## src/rtl/vga_pixel_fetch.sv

```systemverilog
// Purpose : pixel fetch stage behind the VGA timing generator; reads a 160x120 RGB332
//           framebuffer sequentially and drives 4-bit colour plus delayed syncs.
// Latency : syncs and colour leave 2 clock edges after h_sync_in/v_sync_in/bright_in.
// Backpressure: none; this is a free-running video pipe paced by bright_in.
//
// Optional feature: define VGA_TEST_PATTERN_EN to add the test_mode input and an
// 8-bar colour pattern that replaces framebuffer data when test_mode=1.
//
// Ports:
//   clk_25                pixel clock (single domain)
//   reset                 synchronous, active-high reset
//   h_sync_in, v_sync_in  active-low syncs from the timing generator
//   bright_in             active-window flag from the timing generator
//   fb_rd_en, fb_addr     framebuffer read strobe and address (registered)
//   fb_data               RGB332 pixel, valid the cycle after fb_rd_en
//   vga_r/g/b             4-bit colour, forced to 0 outside the active window
//   h_sync, v_sync        syncs delayed to line up with colour
//   frame_done            one-cycle pulse when the last framebuffer pixel is fetched
//   line_err              sticky flag: some line had active length != H_RES
//   test_mode             colour-bar select (VGA_TEST_PATTERN_EN builds only)
module vga_pixel_fetch #(
    parameter int H_RES  = 160,
    parameter int V_RES  = 120,
    parameter int ADDR_W = 15
) (
    input  logic              clk_25,
    input  logic              reset,
    input  logic              h_sync_in,
    input  logic              v_sync_in,
    input  logic              bright_in,
    output logic              fb_rd_en,
    output logic [ADDR_W-1:0] fb_addr,
    input  logic [7:0]        fb_data,
    output logic [3:0]        vga_r,
    output logic [3:0]        vga_g,
    output logic [3:0]        vga_b,
    output logic              h_sync,
    output logic              v_sync,
    output logic              frame_done,
`ifdef VGA_TEST_PATTERN_EN
    input  logic              test_mode,
`endif
    output logic              line_err
);

    localparam int                FRAME_PIX = H_RES * V_RES;
    localparam logic [ADDR_W-1:0] LAST_ADDR = ADDR_W'(FRAME_PIX - 1);
    localparam logic [ADDR_W-1:0] ADDR_ONE  = ADDR_W'(1);
    localparam logic [7:0]        X_LINE    = 8'(H_RES);

    // Fetch-side state
    logic [ADDR_W-1:0] addr_q, addr_d;
    logic [7:0]        x_q, x_d;
    logic              bright_q;
    logic              v_sync_q;
    logic              rd_en_q, rd_en_d;
    logic [ADDR_W-1:0] fb_addr_q, fb_addr_d;
    logic              frame_done_q, frame_done_d;
    logic              line_err_q, line_err_d;

    // Two-stage delay lines that keep syncs and blanking aligned with fb_data
    logic              hs_d1_q, hs_d2_q;
    logic              vs_d1_q, vs_d2_q;
    logic              br_d1_q, br_d2_q;

    logic              vs_fall;

    assign vs_fall = v_sync_q & ~v_sync_in;

    always_comb begin
        addr_d       = addr_q;
        x_d          = x_q;
        rd_en_d      = bright_in;
        fb_addr_d    = fb_addr_q;
        frame_done_d = 1'b0;
        line_err_d   = line_err_q;

        if (bright_in) begin
            fb_addr_d = addr_q;
            // Saturate so an overlong line can never wrap back to a legal length.
            if (x_q != 8'hFF) begin
                x_d = x_q + 8'd1;
            end
            if (addr_q == LAST_ADDR) begin
                addr_d       = '0;
                frame_done_d = 1'b1;
            end else begin
                addr_d = addr_q + ADDR_ONE;
            end
        end

        // Falling edge of bright marks the end of a line.
        if (bright_q && !bright_in) begin
            if (x_q != X_LINE) begin
                line_err_d = 1'b1;
            end
            x_d = '0;
        end

        // Frame start overrides any increment; frame_done above is unaffected.
        if (vs_fall) begin
            addr_d = '0;
        end
    end

    always_ff @(posedge clk_25) begin
        if (reset) begin
            addr_q       <= '0;
            x_q          <= '0;
            bright_q     <= 1'b0;
            v_sync_q     <= 1'b1;
            rd_en_q      <= 1'b0;
            fb_addr_q    <= '0;
            frame_done_q <= 1'b0;
            line_err_q   <= 1'b0;
            hs_d1_q      <= 1'b1;
            hs_d2_q      <= 1'b1;
            vs_d1_q      <= 1'b1;
            vs_d2_q      <= 1'b1;
            br_d1_q      <= 1'b0;
            br_d2_q      <= 1'b0;
        end else begin
            addr_q       <= addr_d;
            x_q          <= x_d;
            bright_q     <= bright_in;
            v_sync_q     <= v_sync_in;
            rd_en_q      <= rd_en_d;
            fb_addr_q    <= fb_addr_d;
            frame_done_q <= frame_done_d;
            line_err_q   <= line_err_d;
            hs_d1_q      <= h_sync_in;
            hs_d2_q      <= hs_d1_q;
            vs_d1_q      <= v_sync_in;
            vs_d2_q      <= vs_d1_q;
            br_d1_q      <= bright_in;
            br_d2_q      <= br_d1_q;
        end
    end

`ifdef VGA_TEST_PATTERN_EN
    // Pixel index travels alongside bright so the bar lines up with its pixel.
    logic [7:0] x_d1_q, x_d2_q;
    logic [2:0] bar;

    always_ff @(posedge clk_25) begin
        if (reset) begin
            x_d1_q <= '0;
            x_d2_q <= '0;
        end else begin
            x_d1_q <= x_q;
            x_d2_q <= x_d1_q;
        end
    end

    assign bar = 3'(x_d2_q / 8'd20);
`endif

    // fb_data arrives together with stage-2 bright, so colour is a gated decode of it.
    always_comb begin
        vga_r = 4'h0;
        vga_g = 4'h0;
        vga_b = 4'h0;
        if (br_d2_q) begin
`ifdef VGA_TEST_PATTERN_EN
            if (test_mode) begin
                vga_r = {4{bar[2]}};
                vga_g = {4{bar[1]}};
                vga_b = {4{bar[0]}};
            end else begin
                vga_r = {fb_data[7:5], fb_data[7]};
                vga_g = {fb_data[4:2], fb_data[4]};
                vga_b = {fb_data[1:0], fb_data[1:0]};
            end
`else
            vga_r = {fb_data[7:5], fb_data[7]};
            vga_g = {fb_data[4:2], fb_data[4]};
            vga_b = {fb_data[1:0], fb_data[1:0]};
`endif
        end
    end

    assign fb_rd_en   = rd_en_q;
    assign fb_addr    = fb_addr_q;
    assign frame_done = frame_done_q;
    assign line_err   = line_err_q;
    assign h_sync     = hs_d2_q;
    assign v_sync     = vs_d2_q;

endmodule

```

## config.mk

```make
export PLATFORM = asap7
export DESIGN_NAME = vga_pixel_fetch
export DESIGN_NICKNAME = d
export VERILOG_FILES = /design/src/rtl/vga_pixel_fetch.sv
export SDC_FILE = /design/constraint.sdc
export NUM_CORES = 1
export LEC_CHECK = 0
export BUFFER_PORTS_ARGS = -buffer_cell BUFx2_ASAP7_75t_R
export CAP_MARGIN = 0
export CORE_MARGIN = 1.2
export CORE_UTILIZATION = 60
export CORNER = WC
export CTS_CLUSTER_DIAMETER = 15
export DETAILED_ROUTE_END_ITERATION = 12
export PLACE_DENSITY_LB_ADDON = 0.08
export SKIP_CTS_REPAIR_TIMING = 1
export SLEW_MARGIN = 20
export SYNTH_ARGS = -nofsm -noshare
export SYNTH_HDL_FRONTEND = slang
export SYNTH_SLANG_ARGS = --single-unit
```

## constraint.sdc

```tcl
# times in ps, capacitances in fF
create_clock -name clk_25 -period 930 [get_ports clk_25]
set_input_delay 93 -clock clk_25 [delete_from_list [all_inputs] [get_ports clk_25]]
set_output_delay 93 -clock clk_25 [all_outputs]
set_load 3 [all_outputs]
```

Word level (Yosys, flattened, before mapping)
Cells that the tools add are included.

storage, ports and cells
  register bits = 46
  latch bits = 0
  input port bits = 13
  memories = 0
  output and inout port bits = 32
  word-level logic and storage cells = 31
  RAM bits = 0
  ROM bits = 0

operators by class
  bitwise gates (word level) = 3
  reductions and logical operators = 7
  multipliers = 0
  $add $sub $neg = 2
  multiplexer cells = 5
  divide/modulo/power cells = 0
  shift operators = 0
  equal/unequal tests = 3
  $lt $le $gt $ge = 0

operator list
  cell                   number
  $ne 8x8->1 const B     2
  $add 15x1->15 const B  1
  $eq 15x15->1 const B   1
  $mux 15                1
  $mux 4                 3
  $add 8x1->8 const B    1
  $reduce_or 2->1        3
  $reduce_and 2->1       2
  $not 1->1              2
  $and 1x1->1            1
  $logic_and 1x1->1      1
  $logic_not 1->1        1
  $mux 1                 1

Logic depth before layout (Yosys ltp)
Gate-level depths: netlist (run 1).

  depth in word-level cells = 3
  depth in mapped cells = 6
  depth with buffers taken out = 4

Least setup slack after synthesis (run 1)
No wires, ideal clock.

  path kind = register to register
  start = register addr_q[3]
  end = register addr_q[12]
  required time = 920.8 ps
  data arrival time = 376.1 ps
  setup slack = 544.7 ps
  path buffers = 1
  setup time = 9.2 ps
  period minus slack after synthesis = 385.3 ps
  stages on the path, launching flop included = 6
  cells stage by stage = DFFHQNx1 OR2x2 OR5x1 BUFx6f OR5x1 AO21x2

between the ends
  word-level cells in the longest chain between the ends = 2
  elaborated cells on any way between the ends = 3
  classes of those cells = add/sub (1); eq/ne (1); mux (1)

ends and longest elaborated chain
  element                                        RTL line  RTL
  from (decl)                                    52        logic [ADDR_W-1:0] addr_q, addr_d;
  from (signal assigned)                         123       addr_q <= addr_d;
  $add 15x1->15 or $eq 15x15->1 (tied branches)  88, 84
  $mux 15 *                                      84        if (addr_q == LAST_ADDR) begin

Every way passes the cells marked *; elsewhere a longest branch is shown, timed or not.
A chain may end at the register's enable or synchronous reset.

Worst setup path after layout (run 1)
  start = register addr_q[3]
  end = register frame_done_q, in the netlist frame_done

between the ends
  word-level cells in the longest chain between the ends = 2

ends and longest elaborated chain
  element               RTL line  RTL
  $eq 15x15->1          84
  $mux 1                84
  to (signal assigned)  129       frame_done_q <= frame_done_d;
  to (decl)             58        logic frame_done_q, frame_done_d;

Every way passes these cells.

==> flow_metrics.env, run 1 <==
export IMPL_status="finished clean"
export IMPL_m3_length_um=228
export IMPL_io_pins=45
export IMPL_hp_class="in -> reg"
export IMPL_tns_ps=0
export IMPL_finish_utilization_pct=69.3
export IMPL_maxCapViolCount=0
export IMPL_total_power_uw=78.7
export IMPL_power_density_mw_per_mm2=2200
export IMPL_clk_latency_ps=85
export IMPL_antenna_cells=0
export IMPL_yosys_warnings=1
export IMPL_place_gp_congestion=0.548
export IMPL_r2r_end="frame_done$_SDFF_PP0_"
export IMPL_crit_path_max_fanout=11
export IMPL_path_clk_slew_ps=67
export IMPL_fmax_mhz=2270
export IMPL_synth_nets=273
export IMPL_drt_iter0_drc=77
export IMPL_rsz0062_at_grt="false"
export IMPL_dieHeight_um=9.80
export IMPL_postSynthAreaPerCell_um2=0.127
export IMPL_cts_tree="built"
export IMPL_synthCells=260
export IMPL_postRouteAntennaNets=0
export IMPL_drv_slew=0
export IMPL_r2r_cells=4
export IMPL_reg2reg_from="addr_q[3]$_SDFFE_PP0P_"
export IMPL_worst_slew_pin_slew_ps=186
export IMPL_io_buffers=44
export IMPL_fin_skew_ps=9.27
export IMPL_synth_seq_cells=46
export IMPL_cts_sinks=46
export IMPL_fin_cells=329
export IMPL_worst_ir_drop_vdd_mv=0.568
export IMPL_vias_per_cell=6.44
export IMPL_root_buffer="BUFx2"
export IMPL_holdPathEnd="line_err$_SDFFE_PP0P_"
export IMPL_area_growth_pct=8.60
export IMPL_placed_area_um2=34.7
export IMPL_wirelength_um=526
export IMPL_clock_tree_buffer_depth=2
export IMPL_grt_max_degree=36
export IMPL_fin_ws_ps=490
export IMPL_min_period_over_period_pct=47.3
export IMPL_m4_length_um=78
export IMPL_via_count=2118
export IMPL_grt_pass1_vias=1992
export IMPL_initial_core_util_pct=63.8
export IMPL_worst_setup_path_start_kind="register"
export IMPL_finalCriticalPeriod_ps=440
export IMPL_pre_cts_ws_ps=405
export IMPL_dp_cells=319
export IMPL_grt_overflow_total=0
export IMPL_seq_area_frac_synth_pct=40.8
export IMPL_firstDrtPassIters=3
export IMPL_worstSetupPathType="reg -> reg"
export IMPL_finalSetupViolCount=0
export IMPL_cts_buffers=5
export IMPL_ys_types=31
export IMPL_htree_levels=2
export IMPL_drc_errors=0
export IMPL_routedWlPerCell_um=1.60
export IMPL_grtUsageTotal_pct=6.85
export IMPL_synth_area_um2=32.9
export IMPL_power_leakage_nw=438
export IMPL_design_area_um2=35.7
export IMPL_hold_viol=0
export IMPL_arrival_ps=503
export IMPL_layout_nets=289
export IMPL_relSlewSlack_pct=41.9
export IMPL_reg2reg_slack_ps=490
export IMPL_rows=26
export IMPL_dp_hpwl_um=382
export IMPL_worst_hold_slack_ps=30.8
export IMPL_maxUsedRoutingLayer="M5"
export IMPL_hold_path_cell_count=2
export IMPL_drt_m2_wl_um=209
export IMPL_endpoint_kind="register"
export IMPL_die_area_um2=96.1
export IMPL_drive_gt1_share_pct=43.3
export IMPL_core_area_um2=51.6
export IMPL_hp_start="reset"
export IMPL_required_ps=993
export IMPL_grt_pass1_wl_um=873
export IMPL_die_w_um=9.80
## kinds of logic (layout without fill, tap and decap cells)
group                  count (synthesis)  count (layout)  share of synthesized area (%)
AND/OR/NAND/NOR                       93              93                           26.6
buffers and inverters                 75              92                           14.3
AO/OA/AOI/OAI                         45              45                           17.9
flip-flops                            46              46                           40.8
XOR/XNOR                               1               1                          0.488
## worst max-delay path, cell delays in order, from the launching register on
cell      delay [ps]
DFFHQNx1         123
OR2x2             49
OR5x1            117
OR5x2            108
NOR2x1            20
## sequential cells by signal, indices dropped and copies added (netlist names)
register / count
addr_q: 15
br_d1_q: 1
br_d2_q: 1
fb_addr: 15
frame_done: 1
h_sync: 1
hs_d1_q: 1
line_err: 1
v_sync: 1
vs_d1_q: 1
x_q: 8
## worst max path at each step
stage                            from                 endpoint  slack, ps  depth (start not counted)
6_report       addr_q[3]$_SDFFE_PP0P_    frame_done$_SDFF_PP0_        490                          4
5_1_grt        addr_q[3]$_SDFFE_PP0P_    frame_done$_SDFF_PP0_        483                          4
4_1_cts        addr_q[3]$_SDFFE_PP0P_    frame_done$_SDFF_PP0_        495                          4
3_5_place_dp                bright_in    frame_done$_SDFF_PP0_        405                          5
3_3_place_gp                bright_in    frame_done$_SDFF_PP0_        409                          5
2_1_floorplan  addr_q[3]$_SDFFE_PP0P_  addr_q[12]$_SDFFE_PP0P_        545                          5
## power breakdown
part | leakage (nW) | switching [mW] | internal (mW) | total, mW
combinational | 306 | 0.00484 | 0.00412 | 0.00926
sequential | 123 | 0.000800 | 0.0471 | 0.0480
clock | 8.72 | 0.0148 | 0.00662 | 0.0214
## layout make-up
cell class | instances | area (um2)
Multi-Input combinational cell | 139 | 14.8
Timing Repair Buffer | 46 | 3.62
Inverter | 38 | 1.76
Tap cell | 52 | 1.52
Clock inverter | 2 | 0.146
Fill cell | 292 | 15.8
Sequential cell | 46 | 13.4
Clock buffer | 6 | 0.481
## cells in the mapped netlist
master / count / area share (%)
DFFHQNx1: 46 / 41
BUFx2: 33 / 7.3
OR2x2: 10 / 2.7
OR5x1: 4 / 1.4
OR4x2: 2 / 0.71
OA31x2: 1 / 0.66
NAND2x1: 22 / 5.9
BUFx8: 1 / 0.53
NOR2x1: 10 / 2.7
OAI21x1: 7 / 2.5
AO21x2: 1 / 0.31
OA21x2: 6 / 1.9
AND2x2: 12 / 3.2
OR4x1: 7 / 2.2
BUFx6f: 1 / 0.44
OR5x2: 3 / 1.2
AO31x2: 6 / 4.3
XOR2x2: 1 / 0.49
AND4x2: 2 / 0.71
AND3x1: 8 / 2.1
OR3x1: 6 / 1.6
AND4x1: 4 / 1.2
BUFx4f: 1 / 0.35
AOI21x1: 2 / 0.71
INVx8: 1 / 0.44
BUFx3: 1 / 0.27
INVx1: 37 / 4.9
AND5x1: 2 / 0.71
OA211x2: 20 / 7.1
AND3x2: 1 / 0.31
AO21x1: 2 / 0.53
## cells in the final DEF, fill, tap and decap left out, types with 7 or more instances in the layout
cell type,netlist,final
BUFx2,33,49
DFFHQNx1,46,46
INVx1,37,37
NAND2x1,22,22
OA211x2,20,20
AND2x2,12,12
NOR2x1,10,10
OR2x2,10,10
AND3x1,8,8
OR4x1,7,7
OAI21x1,7,7
## routing by layer
layer  GRT usage (%)  vias up
M1                 -      880
M2              15.0     1086
M3              12.0      134
M4              5.16       18
M5              1.51        0
M6                 0        0
M7                 0        -
Power figures use the tool's default switching activity.
==> inputs of run 2 (changes only) <==
--- a/config.mk
+++ b/config.mk
@@ -8,7 +8,7 @@
 export BUFFER_PORTS_ARGS = -buffer_cell BUFx2_ASAP7_75t_R
 export CAP_MARGIN = 0
 export CORE_MARGIN = 1.2
-export CORE_UTILIZATION = 60
+export CORE_UTILIZATION = 56
 export CORNER = WC
 export CTS_CLUSTER_DIAMETER = 15
 export DETAILED_ROUTE_END_ITERATION = 12
==> constraint.sdc (replaced) <==
# times in ps, capacitances in fF
create_clock -name clk_25 -period 424 [get_ports clk_25]
set_input_delay 42.4 -clock clk_25 [delete_from_list [all_inputs] [get_ports clk_25]]
set_output_delay 42.4 -clock clk_25 [all_outputs]
set_load 3 [all_outputs]
==> flow_metrics.env, run 2 (synthesized netlist as in run 1, its figures left out) <==
export IMPL_status="finished clean"
export IMPL_grtUsageTotal_pct=6.73
export IMPL_min_period_over_period_pct=93.2
export IMPL_slowest_stage="AND4x1"
export IMPL_total_power_uw=197
export IMPL_power_leakage_nw=460
export IMPL_finalSetupViolCount=0
export IMPL_power_frac_seq_pct=53.2
export IMPL_core_area_um2=55.5
export IMPL_grt_max_degree=20
export IMPL_dp_hpwl_um=409
export IMPL_hold_viol=0
export IMPL_die_area_um2=101
export IMPL_worst_hold_slack_ps=6.86
export IMPL_power_density_mw_per_mm2=5320
export IMPL_firstDrtPassIters=3
export IMPL_switching_share_pct=22.8
export IMPL_io_pins=45
export IMPL_cts_buffers=5
export IMPL_antenna_cells=0
export IMPL_required_ps=487
export IMPL_drive_gt1_share_pct=46.0
export IMPL_cp_top_family="simple AND/OR/NAND/NOR gates"
export IMPL_grt_pass1_vias=1976
export IMPL_cts_tree="built"
export IMPL_clockPowerShare_pct=36.2
export IMPL_initial_core_util_pct=59.3
export IMPL_drt_iter0_drc=68
export IMPL_arrival_ps=459
export IMPL_p_int_uw=152
export IMPL_cts_sinks=46
export IMPL_clk_latency_ps=84
export IMPL_drv_slew=0
export IMPL_relSlewSlack_pct=52.2
export IMPL_worstSetupPathType="reg -> reg"
export IMPL_wirelength_um=551
export IMPL_area_growth_pct=12.6
export IMPL_hp_class="in -> reg"
export IMPL_cp_num_buf_inv=1
export IMPL_postRouteAntennaNets=0
export IMPL_vias_per_cell=6.47
export IMPL_layout_commonest_cell="BUFx2"
export IMPL_dieHeight_um=10.1
export IMPL_maxCapViolCount=0
export IMPL_grt_pass1_wl_um=893
export IMPL_htree_levels=2
export IMPL_p_comb_share_pct=10.6
export IMPL_grt_overflow_total=0
export IMPL_io_buffers=44
export IMPL_crit_chain="BUFx2 -> NOR2x1 -> AND4x1 -> AND5x1 -> OA21x2"
export IMPL_via_count=2233
export IMPL_die_w_um=10.1
export IMPL_p_switching_uw=44.9
export IMPL_clock_tree_buffer_depth=2
export IMPL_fmax_mhz=2530
export IMPL_worst_ir_drop_vdd_mv=1.83
export IMPL_worst_setup_path_start_kind="register"
export IMPL_layout_nets=303
export IMPL_rsz0062_at_grt="false"
export IMPL_slowest_delay_ps=106
export IMPL_finalCriticalPeriod_ps=395
export IMPL_path_clk_slew_ps=67
export IMPL_layout_common_cells="BUFx2, DFFHQNx1, INVx1, NAND2x1, OA211x2"
export IMPL_worst_slew_pin_slew_ps=153
export IMPL_tns_ps=0
export IMPL_routedWlPerCell_um=1.60
export IMPL_rows=27
export IMPL_drc_errors=0
export IMPL_endpoint_kind="register"
export IMPL_place_gp_congestion=0.559
export IMPL_fin_skew_ps=10.3
export IMPL_crit_path_max_fanout=10
export IMPL_root_buffer="BUFx2"
-- run 2: changes by cell type in the layout (fill, tap and decap cells not counted) --
cell,delta
BUFx2,+16
INVx3,-2
BUFx10,-1
BUFx24,+1
-- run 2: layout make-up --
class | count | area [um2]
multi-input cells | 139 | 14.8
inverters | 38 | 1.76
repair buffers | 60 | 4.37
flip-flops and latches | 46 | 13.4
fillers | 310 | 18.5
well taps | 54 | 1.57
clock buffers | 8 | 1.12
-- run 2: per-stage QoR --
stage          util [%]  std cells  area [um2]  setup slack (ps)
2_1_floorplan         -        260        32.9              38.7
3_3_place_gp       63.9        331        35.5              42.1
3_5_place_dp       63.9        331        35.5              39.4
4_1_cts            65.9        339        36.6              29.6
5_1_grt            66.7        345        37.0              16.3
6_report           66.7        345        37.0              28.8
-- run 2: power groups by stage --
stage | combinational [mW] | clock [mW] | sequential, mW
4_1_cts | 0.0204 | 0.0722 | 0.105
3_3_place_gp | 0.0203 | 0 | 0.109
5_1_grt | 0.0221 | 0.0751 | 0.105
2_1_floorplan | 0.0170 | 0 | 0.109
3_5_place_dp | 0.0203 | 0 | 0.109
6_report | 0.0209 | 0.0714 | 0.105
-- run 2: worst paths after layout --
kind                                          endpoint  slack [ps]                    from  cells past startpoint
worst max-delay path            addr_q[8]$_SDFFE_PP0P_          29  addr_q[3]$_SDFFE_PP0P_                      5
worst max register to register  addr_q[8]$_SDFFE_PP0P_          29  addr_q[3]$_SDFFE_PP0P_                      5
worst min-delay path             frame_done$_SDFF_PP0_           7                   reset                      3
worst min register to register       h_sync$_SDFF_PP1_          67      hs_d1_q$_SDFF_PP1_                      1
-- run 2: metal layers --
metal	wire, um	track usage [%]	up-vias
M1	-	-	908
M7	0	0	-
M5	17	2.05	0
M2	233	15.6	1182
M6	0	0	0
M3	245	12.4	116
M4	54	2.94	27
-- run 2: worst reg2reg max path, delay by kind of cell (launching register included) --
kind / cells / stage delay, ps
compound gates: 1 / 34
simple gates: 3 / 207
buf+inv: 1 / 46
flops: 1 / 91
==> inputs of run 3 (changes only) <==
--- a/config.mk
+++ b/config.mk
@@ -5,10 +5,11 @@
 export SDC_FILE = /design/constraint.sdc
 export NUM_CORES = 1
 export LEC_CHECK = 0
+export ABC_AREA = 1
 export BUFFER_PORTS_ARGS = -buffer_cell BUFx2_ASAP7_75t_R
 export CAP_MARGIN = 0
 export CORE_MARGIN = 1.2
-export CORE_UTILIZATION = 56
+export CORE_UTILIZATION = 57
 export CORNER = WC
 export CTS_CLUSTER_DIAMETER = 15
 export DETAILED_ROUTE_END_ITERATION = 12
==> flow_metrics.env, run 3 <==
export IMPL_status="finished clean"
export IMPL_dp_cells=367
export IMPL_initial_core_util_pct=59.2
export IMPL_required_ps=382
export IMPL_area_growth_pct=13.4
export IMPL_hold_viol=0
export IMPL_synth_area_um2=34.3
export IMPL_firstDrtPassIters=2
export IMPL_maxCapViolCount=0
export IMPL_arrival_ps=315
export IMPL_relSlewSlack_pct=59.3
export IMPL_worst_slew_pin_slew_ps=130
export IMPL_grt_pass1_vias=2132
export IMPL_rsz0062_at_grt="false"
export IMPL_dieHeight_um=10.2
export IMPL_slowest_delay_ps=141
export IMPL_synthCells=277
export IMPL_tns_ps=0
export IMPL_yosys_warnings=1
export IMPL_rows=28
export IMPL_finalCriticalPeriod_ps=358
export IMPL_worst_setup_path_start_kind="register"
export IMPL_io_buffers=44
export IMPL_multi_input_area_um2=17.0
export IMPL_yosys_area_top_type="DFFHQNx1"
export IMPL_wirelength_um=546
export IMPL_cts_buffers=5
export IMPL_path_clk_slew_ps=60
export IMPL_hp_class="in -> reg"
export IMPL_antenna_cells=0
export IMPL_r2r_end="addr_q[11]$_SDFFE_PP0P_"
export IMPL_holdPathEnd="line_err$_SDFFE_PP0P_"
export IMPL_cts_tree="built"
export IMPL_endpoint_kind="primary output"
export IMPL_synthFlopType="DFFHQNx1"
export IMPL_worstSetupPathType="reg -> out"
export IMPL_grt_max_degree=26
export IMPL_yosys_top_cells_count="INVx1, DFFHQNx1, NOR2x1"
export IMPL_worst_ir_drop_vdd_mv=1.16
export IMPL_fillers=340
export IMPL_min_period_over_period_pct=84.3
export IMPL_clk_latency_ps=83
export IMPL_routedWlPerCell_um=1.44
export IMPL_drv_slew=0
export IMPL_root_buffer="BUFx2"
export IMPL_synth_seq_cells=46
export IMPL_hp_start="reset"
export IMPL_postRouteAntennaNets=0
export IMPL_reg2reg_from="addr_q[4]$_SDFFE_PP0P_"
export IMPL_seq_area_frac_synth_pct=39.1
export IMPL_core_area_um2=58.0
export IMPL_synth_area_leaders="DFFHQNx1, OA21x2, NOR2x1, NAND2x1, INVx1"
export IMPL_dp_hpwl_um=439
export IMPL_synthArstFlopShare_pct=0
export IMPL_crit_path_max_fanout=8
export IMPL_via_count=2192
export IMPL_layout_commonest_cell="BUFx2"
export IMPL_total_power_uw=172
export IMPL_grt_overflow_total=0
export IMPL_power_density_mw_per_mm2=4410
export IMPL_die_w_um=10.2
export IMPL_synth_nets=290
export IMPL_fin_cells=379
export IMPL_drt_iter0_drc=22
export IMPL_ff_latch_area_um2=13.4
export IMPL_crit_chain="NOR2x1 -> BUFx2"
export IMPL_vias_per_cell=5.78
export IMPL_htree_levels=2
export IMPL_finish_utilization_pct=67.2
export IMPL_cp_num_buf_inv=1
export IMPL_power_leakage_nw=461
export IMPL_clock_tree_buffer_depth=2
export IMPL_slowest_stage="DFFHQNx1"
export IMPL_ys_types=32
export IMPL_finalSetupViolCount=0
export IMPL_io_pins=45
export IMPL_synth_top_area_share_pct=39.1
export IMPL_yosysMostFrequentCell="INVx1"
export IMPL_hold_path_cell_count=3
export IMPL_r2r_cells=5
export IMPL_place_gp_congestion=0.564
export IMPL_layout_nets=335
export IMPL_fin_skew_ps=8.62
export IMPL_die_area_um2=103
export IMPL_reg2reg_slack_ps=68
export IMPL_drc_errors=0
export IMPL_layout_common_cells="BUFx2, INVx1, DFFHQNx1, NOR2x1, NAND2x1"
export IMPL_cp_top_family="flip-flops"
export IMPL_grt_pass1_wl_um=906
export IMPL_postSynthAreaPerCell_um2=0.124
export IMPL_drive_gt1_share_pct=35.6
export IMPL_cts_sinks=46
export IMPL_fmax_mhz=2800
export IMPL_grtUsageTotal_pct=6.88
## run 3: cell count changes in the layout (fill, tap and decap cells not counted), moves of 6 or more
cell / previous run / this run
AO31x2: 6 / 0
OR2x2: 10 / 2
NOR2x1: 10 / 31
AND2x2: 12 / 4
NOR2x2: 0 / 11
NAND2x1: 22 / 29
OA211x2: 20 / 0
INVx1: 37 / 54
OR4x1: 7 / 1
AOI21x1: 2 / 9
OA21x2: 6 / 28
BUFx2: 65 / 57
## run 3: per-stage QoR
stage / hold WS, ps / cell area (um2) / setup slack, ps
global route: 5.52 / 38.9 / 42.1
detailed placement: 67.9 / 38.1 / 77.6
global placement: 68.6 / 38.1 / 80.6
finish: 13.0 / 38.9 / 66.4
floorplan: 58.8 / 34.3 / 93.8
CTS: -16.7 / 38.7 / 60.5
## run 3: logic make-up (layout without fill, tap and decap cells)
family / count (synthesis) / after routing / synth area share [%]
AOI/OAI and AO/OA: 51 / 51 / 15.7
xor gates and xnor gates: 3 / 3 / 1.44
buffers and inverters: 70 / 116 / 11.5
DFF: 46 / 46 / 39.1
and+or+nand+nor: 107 / 107 / 32.3
## run 3: worst register-to-register path: stages (launching register included)
cell and delay, ps:
DFFHQNx1 127, NOR2x2 42, NAND3x2 48, NOR3x1 45, XOR2x2 58, NOR2x2 14
## run 3: area by class of cell
cell class	instances	share of cell area, %
clock buffers	7	1.31
clock inverters	1	0.187
inverters	58	6.93
multi-input cells	161	43.6
flip-flops and latches	46	34.4
well taps	56	4.19
repair buffers	50	9.36
## run 3: worst max path at each step
| stage | slack (ps) | end | startpoint | cells past startpoint |
|---|---|---|---|---|
| 6_report | 66 | vga_b[2] | br_d2_q$_SDFF_PP0_ | 2 |
| 5_1_grt | 42 | vga_b[2] | br_d2_q$_SDFF_PP0_ | 2 |
| 4_1_cts | 61 | vga_b[2] | br_d2_q$_SDFF_PP0_ | 2 |
| 3_5_place_dp | 78 | addr_q[11]$_SDFFE_PP0P_ | addr_q[4]$_SDFFE_PP0P_ | 5 |
| 3_3_place_gp | 81 | addr_q[14]$_SDFFE_PP0P_ | addr_q[4]$_SDFFE_PP0P_ | 6 |
| 2_1_floorplan | 94 | addr_q[11]$_SDFFE_PP0P_ | addr_q[4]$_SDFFE_PP0P_ | 5 |
## run 3: per-layer routing
metal | wire length, um | GRT usage (%)
M2 | 205 | 14.2
M3 | 261 | 14.1
M4 | 51 | 2.36
M5 | 27 | 2.87
M6 | 0 | 0
M7 | 0 | 0
## run 3: power breakdown
| group | internal (mW) | switching (mW) |
|---|---|---|
| clock | 0.0139 | 0.0302 |
| combinational | 0.00946 | 0.0126 |
| sequential | 0.103 | 0.00194 |
| total | 0.126 | 0.0448 |
